--- config.mk ---
export PLATFORM = ihp-sg13g2
export DESIGN_NAME = instr_word_encoder_loader
export DESIGN_NICKNAME = d
export VERILOG_FILES = /design/src/rtl/instr_fmt_pkg.sv /design/src/rtl/instr_word_fifo.sv /design/src/rtl/instr_word_encoder_loader.sv
export SDC_FILE = /design/constraint.sdc
export NUM_CORES = 1
export LEC_CHECK = 0
export BUFFER_PORTS_ARGS = -buffer_cell sg13g2_buf_2
export CAP_MARGIN = 10
export CORE_ASPECT_RATIO = 0.6
export CORE_UTILIZATION = 50
export CTS_CLUSTER_DIAMETER = 100
export DETAILED_ROUTE_END_ITERATION = 10
export GPL_TIMING_DRIVEN = 0
export PLACE_DENSITY = 0.81
export SETUP_SLACK_MARGIN = 0.05
export SLEW_MARGIN = 20
export SYNTH_ARGS = -nofsm -noshare
export SYNTH_HDL_FRONTEND = slang
export SYNTH_SLANG_ARGS = --single-unit
--- constraint.sdc ---
create_clock -name clk -period 1.1 [get_ports clk]
set_input_delay 0.22 -clock clk [delete_from_list [all_inputs] [get_ports clk]]
set_output_delay 0.22 -clock clk [all_outputs]
set_load 0.01 [all_outputs]
--- src/rtl/instr_fmt_pkg.sv ---
// rtl/instr_fmt_pkg.sv - instruction word field layout, loader FSM states, word packer
//
// Purpose: shared definitions for the instruction word encoder/loader.
//   Field LSB/width constants for the 32-bit control word, the loader state
//   enum and pack_instr(), which concatenates per-field values into one word.
// Ports: none (package).
package instr_fmt_pkg;

  localparam int OPC_LSB = 25;
  localparam int OPC_W   = 7;
  localparam int RW_LSB  = 24;
  localparam int RW_W    = 1;
  localparam int MD_LSB  = 22;
  localparam int MD_W    = 2;
  localparam int BS_LSB  = 20;
  localparam int BS_W    = 2;
  localparam int PS_LSB  = 19;
  localparam int PS_W    = 1;
  localparam int MW_LSB  = 18;
  localparam int MW_W    = 1;
  localparam int FS_LSB  = 13;
  localparam int FS_W    = 5;
  localparam int MA_LSB  = 12;
  localparam int MA_W    = 1;
  localparam int MB_LSB  = 11;
  localparam int MB_W    = 1;
  localparam int AA_LSB  = 6;
  localparam int AA_W    = 5;
  localparam int BA_LSB  = 1;
  localparam int BA_W    = 5;
  localparam int CS_LSB  = 0;
  localparam int CS_W    = 1;

  typedef enum logic [1:0] {
    IDLE  = 2'd0,
    LOAD  = 2'd1,
    DRAIN = 2'd2,
    DONE  = 2'd3
  } enc_state_e;

  function automatic logic [31:0] pack_instr(
    input logic [OPC_W-1:0] opcode,
    input logic [RW_W-1:0]  rw,
    input logic [MD_W-1:0]  md,
    input logic [BS_W-1:0]  bs,
    input logic [PS_W-1:0]  ps,
    input logic [MW_W-1:0]  mw,
    input logic [FS_W-1:0]  fs,
    input logic [MA_W-1:0]  ma,
    input logic [MB_W-1:0]  mb,
    input logic [AA_W-1:0]  aa,
    input logic [BA_W-1:0]  ba,
    input logic [CS_W-1:0]  cs
  );
    logic [31:0] w;
    w = '0;
    w[OPC_LSB +: OPC_W] = opcode;
    w[RW_LSB  +: RW_W]  = rw;
    w[MD_LSB  +: MD_W]  = md;
    w[BS_LSB  +: BS_W]  = bs;
    w[PS_LSB  +: PS_W]  = ps;
    w[MW_LSB  +: MW_W]  = mw;
    w[FS_LSB  +: FS_W]  = fs;
    w[MA_LSB  +: MA_W]  = ma;
    w[MB_LSB  +: MB_W]  = mb;
    w[AA_LSB  +: AA_W]  = aa;
    w[BA_LSB  +: BA_W]  = ba;
    w[CS_LSB  +: CS_W]  = cs;
    return w;
  endfunction

endpackage

--- src/rtl/instr_word_fifo.sv ---
// rtl/instr_word_fifo.sv - synchronous FIFO buffering encoded instruction words
//
// Purpose: small single-clock FIFO between the encoder and the imem writer.
//   Push and pop may occur in the same cycle; a push while full or a pop
//   while empty is dropped.
// Ports:
//   clk      in   clock, rising edge
//   rst_n    in   asynchronous active-low reset (pointers/count cleared)
//   push_i   in   write wdata_i at tail
//   wdata_i  in   WIDTH data to push
//   pop_i    in   drop head entry
//   rdata_o  out  WIDTH head entry (undefined content when empty)
//   full_o   out  DEPTH entries held
//   empty_o  out  no entries held
module instr_word_fifo #(
  parameter int WIDTH = 32,
  parameter int DEPTH = 4
) (
  input  logic             clk,
  input  logic             rst_n,
  input  logic             push_i,
  input  logic [WIDTH-1:0] wdata_i,
  input  logic             pop_i,
  output logic [WIDTH-1:0] rdata_o,
  output logic             full_o,
  output logic             empty_o
);

  localparam int PTR_W = (DEPTH > 1) ? $clog2(DEPTH) : 1;
  localparam logic [PTR_W:0] FULL_CNT = (PTR_W+1)'(DEPTH);

  logic [WIDTH-1:0] mem_q [DEPTH];
  logic [PTR_W-1:0] wr_ptr_q;
  logic [PTR_W-1:0] rd_ptr_q;
  logic [PTR_W:0]   count_q;
  logic             do_push;
  logic             do_pop;

  assign full_o  = (count_q == FULL_CNT);
  assign empty_o = (count_q == '0);
  assign do_push = push_i & ~full_o;
  assign do_pop  = pop_i & ~empty_o;
  assign rdata_o = mem_q[rd_ptr_q];

  // DEPTH is a power of two, so the pointers wrap by natural overflow.
  always_ff @(posedge clk or negedge rst_n) begin
    if (!rst_n) begin
      wr_ptr_q <= '0;
      rd_ptr_q <= '0;
      count_q  <= '0;
    end else begin
      if (do_push) wr_ptr_q <= wr_ptr_q + PTR_W'(1);
      if (do_pop)  rd_ptr_q <= rd_ptr_q + PTR_W'(1);
      case ({do_push, do_pop})
        2'b10:   count_q <= count_q + (PTR_W+1)'(1);
        2'b01:   count_q <= count_q - (PTR_W+1)'(1);
        default: count_q <= count_q;
      endcase
    end
  end

  // Storage needs no reset: entries are only read once counted valid.
  always_ff @(posedge clk) begin
    if (do_push) mem_q[wr_ptr_q] <= wdata_i;
  end

endmodule

--- src/rtl/instr_word_encoder_loader.sv ---
// rtl/instr_word_encoder_loader.sv - packs control fields into words and loads them into imem
//
// Purpose: accepts per-field control tuples, packs each into a 32-bit
//   instruction word, buffers it in instr_word_fifo and writes the words to
//   consecutive imem addresses starting at BASE_ADDR.
//   Optional macro INSTR_ENC_CHKSUM_EN: keeps an XOR checksum of the words
//   written this session; without it chksum is tied to zero.
// Ports:
//   clk, rst_n              clock, asynchronous active-low reset
//   start                   pulse: begin a load session (only honoured in IDLE)
//   in_valid/in_ready       tuple handshake; in_last marks the final tuple
//   opcode..cs              control fields to pack
//   imem_we/imem_ready      imem write handshake
//   imem_addr/imem_wdata    write address / encoded word
//   busy                    session active (state != IDLE)
//   done                    one-cycle pulse at session end
//   ovf                     sticky: address wrapped past the top of imem
//   chksum                  XOR of committed words this session
module instr_word_encoder_loader
  import instr_fmt_pkg::*;
#(
  parameter int                ADDR_W    = 8,
  parameter logic [ADDR_W-1:0] BASE_ADDR = '0,
  parameter int                DEPTH     = 4
) (
  input  logic              clk,
  input  logic              rst_n,
  input  logic              start,
  input  logic              in_valid,
  output logic              in_ready,
  input  logic              in_last,
  input  logic [6:0]        opcode,
  input  logic              rw,
  input  logic [1:0]        md,
  input  logic [1:0]        bs,
  input  logic              ps,
  input  logic              mw,
  input  logic [4:0]        fs,
  input  logic              ma,
  input  logic              mb,
  input  logic [4:0]        aa,
  input  logic [4:0]        ba,
  input  logic              cs,
  output logic              imem_we,
  input  logic              imem_ready,
  output logic [ADDR_W-1:0] imem_addr,
  output logic [31:0]       imem_wdata,
  output logic              busy,
  output logic              done,
  output logic              ovf,
  output logic [31:0]       chksum
);

  enc_state_e        state_q, state_d;
  logic [ADDR_W-1:0] addr_q, addr_d;
  logic              ovf_q, ovf_d;

  logic              fifo_full;
  logic              fifo_empty;
  logic [31:0]       fifo_head;
  logic [31:0]       word;
  logic              accept;
  logic              commit;
  logic              session_start;

  assign word = pack_instr(opcode, rw, md, bs, ps, mw, fs, ma, mb, aa, ba, cs);

  assign in_ready      = (state_q == LOAD) & ~fifo_full;
  assign accept        = in_valid & in_ready;
  assign imem_we       = ~fifo_empty & ((state_q == LOAD) | (state_q == DRAIN));
  assign commit        = imem_we & imem_ready;
  assign session_start = (state_q == IDLE) & start;

  // Data is gated so the bus reads zero whenever no write is requested.
  assign imem_wdata = imem_we ? fifo_head : 32'h0;
  assign imem_addr  = addr_q;
  assign busy       = (state_q != IDLE);
  assign done       = (state_q == DONE);
  assign ovf        = ovf_q;

  instr_word_fifo #(
    .WIDTH (32),
    .DEPTH (DEPTH)
  ) u_fifo (
    .clk     (clk),
    .rst_n   (rst_n),
    .push_i  (accept),
    .wdata_i (word),
    .pop_i   (commit),
    .rdata_o (fifo_head),
    .full_o  (fifo_full),
    .empty_o (fifo_empty)
  );

  always_ff @(posedge clk or negedge rst_n) begin
    if (!rst_n) begin
      state_q <= IDLE;
      addr_q  <= BASE_ADDR;
      ovf_q   <= 1'b0;
    end else begin
      state_q <= state_d;
      addr_q  <= addr_d;
      ovf_q   <= ovf_d;
    end
  end

  always_comb begin
    state_d = state_q;
    addr_d  = addr_q;
    ovf_d   = ovf_q;

    case (state_q)
      IDLE: begin
        if (start) begin
          state_d = LOAD;
          addr_d  = BASE_ADDR;
          ovf_d   = 1'b0;
        end
      end
      LOAD: begin
        if (accept && in_last) state_d = DRAIN;
      end
      DRAIN: begin
        // Empty FIFO means the final commit has already happened.
        if (fifo_empty) state_d = DONE;
      end
      DONE: begin
        state_d = IDLE;
      end
      default: begin
        state_d = IDLE;
      end
    endcase

    // Commits only occur in LOAD/DRAIN, so they never collide with start.
    if (commit) begin
      addr_d = addr_q + ADDR_W'(1);
      if (addr_q == {ADDR_W{1'b1}}) ovf_d = 1'b1;
    end
  end

`ifdef INSTR_ENC_CHKSUM_EN
  logic [31:0] chk_q, chk_d;

  always_comb begin
    chk_d = chk_q;
    if (session_start) begin
      chk_d = 32'h0;
    end else if (commit) begin
      chk_d = chk_q ^ imem_wdata;
    end
  end

  always_ff @(posedge clk or negedge rst_n) begin
    if (!rst_n) begin
      chk_q <= 32'h0;
    end else begin
      chk_q <= chk_d;
    end
  end

  assign chksum = chk_q;
`else
  logic unused_start;
  assign unused_start = session_start;
  assign chksum       = 32'h0;
`endif

endmodule
==> results.py, run 1 <==
metrics = {
    "global_routing": {
        "gr-total-overflow": 0,
        "grt_pass1_wl_mm": 37.7,
        "grtUsageTotal_pct": 8.83,
        "grt_pass1_vias": 4964,
        "antenna_found_initial": 0,
        "grt_max_degree": 17,
    },
    "worst_setup_path": {
        "cp_slowest_cell": "and2_2",
        "endpoint": "imem_wdata[4]",
        "r2r_setup_slack_ns": -0.44,
        "crit_cells": 7,
        "reg2reg_depth": 13,
        "crit_path_start_kind": "register",
        "setup.worst_path.start": "state_q[1]",
        "crit-reg2reg-launch": "state_q[0]",
        "crit_chain": "buf_8 > xor2_1 > and2_2 > buf_8 > buf_2 > and2_1 > buf_2",
        "worstSetupPathType": "reg -> out",
        "worst-path-buf-inv": 4,
        "path_delay_family": "buffers and inverters",
        "required_ns": 0.88,
        "critPathMaxFanout": 5,
        "end_kind": "output pin",
        "timing.rr.end": "u_fifo.mem_q[3][5]",
        "worstPathArrival_ns": 1.34,
        "slowest_delay_ns": 0.21,
    },
    "sta": {
        "fin_crit_ns": 1.56,
        "fmax_ghz": 0.641,
        "finalSetupViolations": 179,
        "period_share_pct": 142,
        "tightestPinTransition_ns": 0.241,
        "clock_skew_ns": 0.00429,
        "max_slew_margin_pct": 90.4,
        "whs_ns": 0.0533,
        "fanout_violations": 1,
        "finalHoldViolCount": 0,
        "slew_violations": 0,
        "rsz0062_at_grt": "true",
        "layout_setup_ws_ns": -0.460,
    },
    "place": {
        "hpwl_mm": 17.6,
        "numPortBuffers": 82,
        "place_ws_ns": -0.621,
        "gp_congestion": 0.480,
    },
    "clock_tree": {
        "numCtsBuffers": 49,
        "clock_latency_ns": 0.36,
        "cts_tree": "done",
        "clockRootBuffer": "buf_8",
        "clkTransAtPathRegs_ns": 0.02,
        "htree_num_levels": 5,
        "clock_path_buffers": 3,
        "cts.sinks": 146,
    },
    "finish": {
        "syn_to_final_growth_pct": 44.6,
        "drive_gt1_share_pct": 27.2,
        "fillers": 893,
        "diodes": 0,
        "nets": 894,
    },
    "outcome": {
        "failed_checks": "fanout limit, setup timing",
        "outcome": "complete, but fails checks",
    },
    "pwr": {
        "p_leak_nw": 613,
        "power_density_nw_per_um2": 1530,
        "vdd_drop_max_mv": 12.8,
    },
    "detailed_routing": {
        "routedWlPerCell_um": 30.0,
        "vias_per_cell": 5.47,
        "drcViolationCount": 0,
        "vias": 4752,
        "drt-pass1-iter-count": 4,
        "drt_iter0_markers": 216,
        "drtAntennaViolNets": 0,
        "wirelength_mm": 26.1,
    },
    "die": {
        "dieHeight_um": 158,
        "start_util_pct": 51.0,
        "rows": 32,
        "die-area_um2": 37900,
        "core_um2": 24700,
        "num_tap_cells": 0,
        "io_pins": 115,
        "die_width_um": 240,
    },
    "flow_run": {
        "drv_cap": 0,
    },
    "hold_path": {
        "hp-class": "in -> reg",
    },
    "yosys": {
        "synth-main-ff-cell": "dfrbpq_1",
        "synth_seq_cells": 146,
        "syn_area_um2": 12600,
        "yosysWarnings": 1,
        "yosysUniqueCellTypes": 32,
        "synth_area_per_cell_um2": 25.8,
        "synth-seq-area-share_pct": 56.7,
        "syn-instance-count": 489,
    },
}
==> sequential cells by signal (all words and copies together), names as in the netlist <==
| signal | cells |
|---|---|
| u_fifo.mem_q | 128 |
| u_fifo.wr_ptr_q | 2 |
| ovf | 1 |
| imem_addr | 8 |
| u_fifo.rd_ptr_q | 2 |
| u_fifo.count_q | 3 |
| state_q | 2 |
==> final cells by class <==
cell class                      count  area (um^2)  area share [%]
Buffer                             64         1170            6.40
Clock buffer                       49         1500            8.24
Clock inverter                     14         76.2           0.418
Inverter                            5         27.2           0.149
Multi-Input combinational cell    267         4700            25.8
Sequential cell                   146         7160            39.2
Tie cell                          160         1160            6.36
Timing Repair Buffer              163         2450            13.4
==> report_power, final <==
group / internal [mW] / total (mW) / switching (mW)
clock: 4.34 / 6.29 / 1.94
sequential: 10.7 / 11.7 / 1.05
combinational: 6.42 / 9.80 / 3.38
==> worst reg2reg max path, stage delays in order (launching register included) <==
cell	delay (ns)
dfrbpq_1	0.19
buf_8	0.08
buf_2	0.07
buf_8	0.07
buf_8	0.07
nand3b_1	0.09
buf_4	0.11
a21oi_2	0.08
buf_2	0.11
nand3_1	0.12
buf_8	0.13
buf_16	0.08
buf_16	0.08
mux2_1	0.14
==> Yosys cell counts (4+ instances only) <==
library cell,n,area (um^2)
xor2_1,4,58.1
buf_4,4,58.1
xnor2_1,5,72.6
buf_8,14,330
mux4_1,32,1220
dfrbpq_1,146,7150
and2_1,36,327
a21o_1,8,102
mux2_1,131,2380
nand2b_1,6,54.4
nor3_1,6,54.4
inv_1,5,27.2
buf_2,5,45.4
nand3_1,8,72.6
buf_1,46,334
o21ai_1,6,54.4
nand2_1,5,36.3
==> per-layer routing <==
metal | global-route usage [%] | wire, um | up-vias
Metal5 | 0 | 11 | -
Metal4 | 0 | 288 | 6
Metal3 | 13.5 | 10500 | 91
Metal2 | 23.1 | 15300 | 2189
Metal1 | - | - | 2466
==> cell families after synthesis <==
logic type,share of synthesized area (%)
flip-flops,56.7
multiplexers,28.5
buffers and inverters,6.30
AO/OA/AOI/OAI,1.88
other,0.115
XOR/XNOR,1.04
AND/OR/NAND/NOR,5.48
==> worst min-delay path by stage <==
stage | slack (ns) | cells after the start | end | start
floorplan | 0.29 | 1 | u_fifo.count_q[0] | u_fifo.count_q[0]
global placement | 0.30 | 1 | ovf | ovf
detailed placement | 0.31 | 1 | u_fifo.mem_q[0][15] | u_fifo.mem_q[0][15]
CTS | 0.03 | 2 | state_q[1] | in_last
global route | 0.02 | 2 | state_q[1] | in_last
finish | 0.05 | 2 | state_q[1] | in_last
==> cell usage in the layout (no fill, tap or decap), types with 3 or more instances in the layout <==
cell,Yosys,routed
a21o_1,8,7
and2_1,36,33
and2_2,0,3
buf_1,46,57
buf_16,0,45
buf_2,5,96
buf_4,4,5
buf_8,14,73
dfrbpq_1,146,142
dfrbpq_2,0,4
inv_1,5,19
mux2_1,131,131
mux4_1,32,32
nand2_1,5,4
nand2b_1,6,6
nand3_1,8,8
nor3_1,6,3
nor3_2,1,4
o21ai_1,6,6
tiehi,1,128
tielo,1,32
xnor2_1,5,5
xor2_1,4,4
==> what timing repair did <==
action | CTS | global route
setup buffers | 28 | 30
pin swaps | 15 | 14
hold buffers | 0 | 0
resized for setup | 130 | 40
hold endpoints to repair | 0 | 0
endpoints found under the setup margin | 173 | 182
==> stage by stage <==
stage               utilization (%)  TNS [ns]  power [mW]  cells  area (um^2)
global route                   73.8    -80.65        29.0    868        18200
finish                         73.8    -67.40        27.8    868        18200
global placement               59.4    -31.68        18.6    729        14700
detailed placement             60.1    -64.25        19.1    754        14900
floorplan                         -     -3.00        16.8    647        13900
CTS                            71.7    -56.02        27.2    840        17700
Power figures use the tool's default switching activity.
==> run 2, diff against run 1 <==
- PLACE_DENSITY: 0.81 -> 0.78
- clock period: 1.1 -> 1.5 ns (I/O delays scaled with it)
==> run 2 against run 1 <==
The flow still finishes with violations (fanout limit, setup timing). Worst setup slack gained 0.36 ns. Design area shrank 8.0%. Routed wire length shrank 10%. Critical endpoint is now imem_wdata[21]. Largest cell class unchanged.
==> results.py, run 2 (synthesized netlist as in run 1, its figures left out) <==
metrics = {
    "clock_tree": {
        "htree_num_levels": 5,
        "cts_hold_buf": 0,
        "cts_tree": "done",
        "cts.sinks": 146,
        "clock_latency_ns": 0.36,
        "clockRootBuffer": "buf_8",
        "clock_path_buffers": 3,
        "numCtsBuffers": 49,
        "clkTransAtPathRegs_ns": 0.02,
    },
    "global_routing": {
        "grt_pass1_vias": 5001,
        "grt_max_degree": 17,
        "gr-total-overflow": 0,
        "grtUsageTotal_pct": 8.48,
        "antenna_found_initial": 0,
        "grt_pass1_wl_mm": 36.5,
    },
    "worst_setup_path": {
        "end_kind": "output pin",
        "worstPathArrival_ns": 1.30,
        "crit_path_start_kind": "register",
        "critPathMaxFanout": 8,
        "required_ns": 1.20,
        "worstSetupPathType": "reg -> out",
    },
    "die": {
        "io_pins": 115,
        "num_tap_cells": 0,
        "core_um2": 24700,
        "start_util_pct": 51.0,
        "dieHeight_um": 158,
        "rows": 32,
        "die-area_um2": 37900,
        "die_width_um": 240,
    },
    "finish": {
        "largest_register": "u_fifo.mem_q",
        "fin_cells": 825,
        "nets": 851,
        "diodes": 0,
        "syn_to_final_growth_pct": 33.1,
        "mostFrequentLayoutCells": "dfrbpq_1 (142), mux2_1 (131), tiehi (128)",
        "largest_reg_flops": 128,
        "final_common_cell": "dfrbpq_1",
        "drive_gt1_share_pct": 23.0,
    },
    "place": {
        "gp_congestion": 0.479,
        "place_ws_ns": -0.363,
        "placedCellCount": 753,
        "hpwl_mm": 17.5,
        "numPortBuffers": 82,
    },
    "pwr": {
        "power_density_nw_per_um2": 1150,
        "total_power_mw": 19.2,
        "vdd_drop_max_mv": 18.6,
        "p_leak_nw": 650,
    },
    "sta": {
        "slew_violations": 0,
        "fmax_ghz": 0.627,
        "finalHoldViolCount": 0,
        "tns_ns": -2.39,
        "rsz0062_at_grt": "true",
        "fin_crit_ns": 1.60,
        "whs_ns": 0.134,
        "layout_setup_ws_ns": -0.0958,
        "finalSetupViolations": 33,
        "fanout_violations": 1,
        "clock_skew_ns": 0.00482,
        "period_share_pct": 106,
        "max_slew_margin_pct": 90.8,
        "tightestPinTransition_ns": 0.231,
    },
    "outcome": {
        "failed_checks": "fanout limit, setup timing",
        "outcome": "complete, but fails checks",
    },
    "hold_path": {
        "hp-class": "in -> async",
    },
    "detailed_routing": {
        "drt-pass1-iter-count": 4,
        "drtAntennaViolNets": 0,
        "vias_per_cell": 5.40,
        "routedWlPerCell_um": 28.4,
        "wirelength_mm": 23.4,
        "drcViolationCount": 0,
        "drt_iter0_markers": 220,
        "vias": 4455,
    },
    "flow_run": {
        "drv_cap": 0,
    },
}
[run 2: changes by cell type in the layout (fill, tap and decap cells not counted), moves of 3 or more]
cell and delta:
buf_16 -25, buf_8 -13, buf_2 -11, buf_4 +11, buf_1 -5, nor3_1 +3, nor3_2 -3
[run 2: per-stage QoR]
step / util (%) / cell area (um^2)
CTS: 67.3 / 16600
floorplan: - / 13800
global placement: 58.7 / 14500
finish: 67.9 / 16800
global route: 67.9 / 16800
detailed placement: 59.4 / 14700
[run 2: power breakdown]
part / switching [mW] / internal, mW
clock: 1.37 / 3.18
sequential: 0.694 / 7.85
combinational: 2.23 / 3.91
total: 4.29 / 14.9
[run 2: worst paths after layout]
check,start,endpoint,slack (ns),depth (start not counted)
min in group clk,in_last,state_q[1],0.14,2
worst max-delay path,u_fifo.count_q[1],imem_wdata[21],-0.1,7
worst min register to register,ovf,ovf,0.31,1
max in group asynchronous,rst_n,u_fifo.count_q[0],0.80,3
worst max register to register,u_fifo.count_q[1],u_fifo.mem_q[1][5],0.14,8
worst min-delay path,rst_n,u_fifo.count_q[2],0.13,1
[run 2: critical path, cell delays in order, from the launching register on]
cell and delay [ns]:
dfrbpq_1 0.17, buf_2 0.11, or3_1 0.10, and2_2 0.19
buf_8 0.11, buf_16 0.07, and2_1 0.09, buf_2 0.09
[run 2: area by class of cell]
class                      count  area (um^2)
fill                        1072         7950
sequential                   146         7160
multi-input combinational    267         4660
clock buffer                  49         1500
timing repair buffer         120         1420
tie                          160         1160
buffer                        64          784
clock inverter                14         76.2
inverter                       5         27.2
[run 2: routing by layer]
layer	global-route usage, %	up-vias	wire [um]
Metal1	-	2374	-
Metal2	21.4	2027	12900
Metal3	13.5	54	10200
Metal4	0.0484	0	262
Metal5	0	-	0
[run 2: repair_timing]
| item | in CTS | in global routing |
|---|---|---|
| endpoints found under the setup margin | 128 | 129 |
| resized for setup | 59 | 20 |
| gates cloned | 0 | 0 |
| pin swaps | 5 | 5 |
| setup buffers | 12 | 2 |
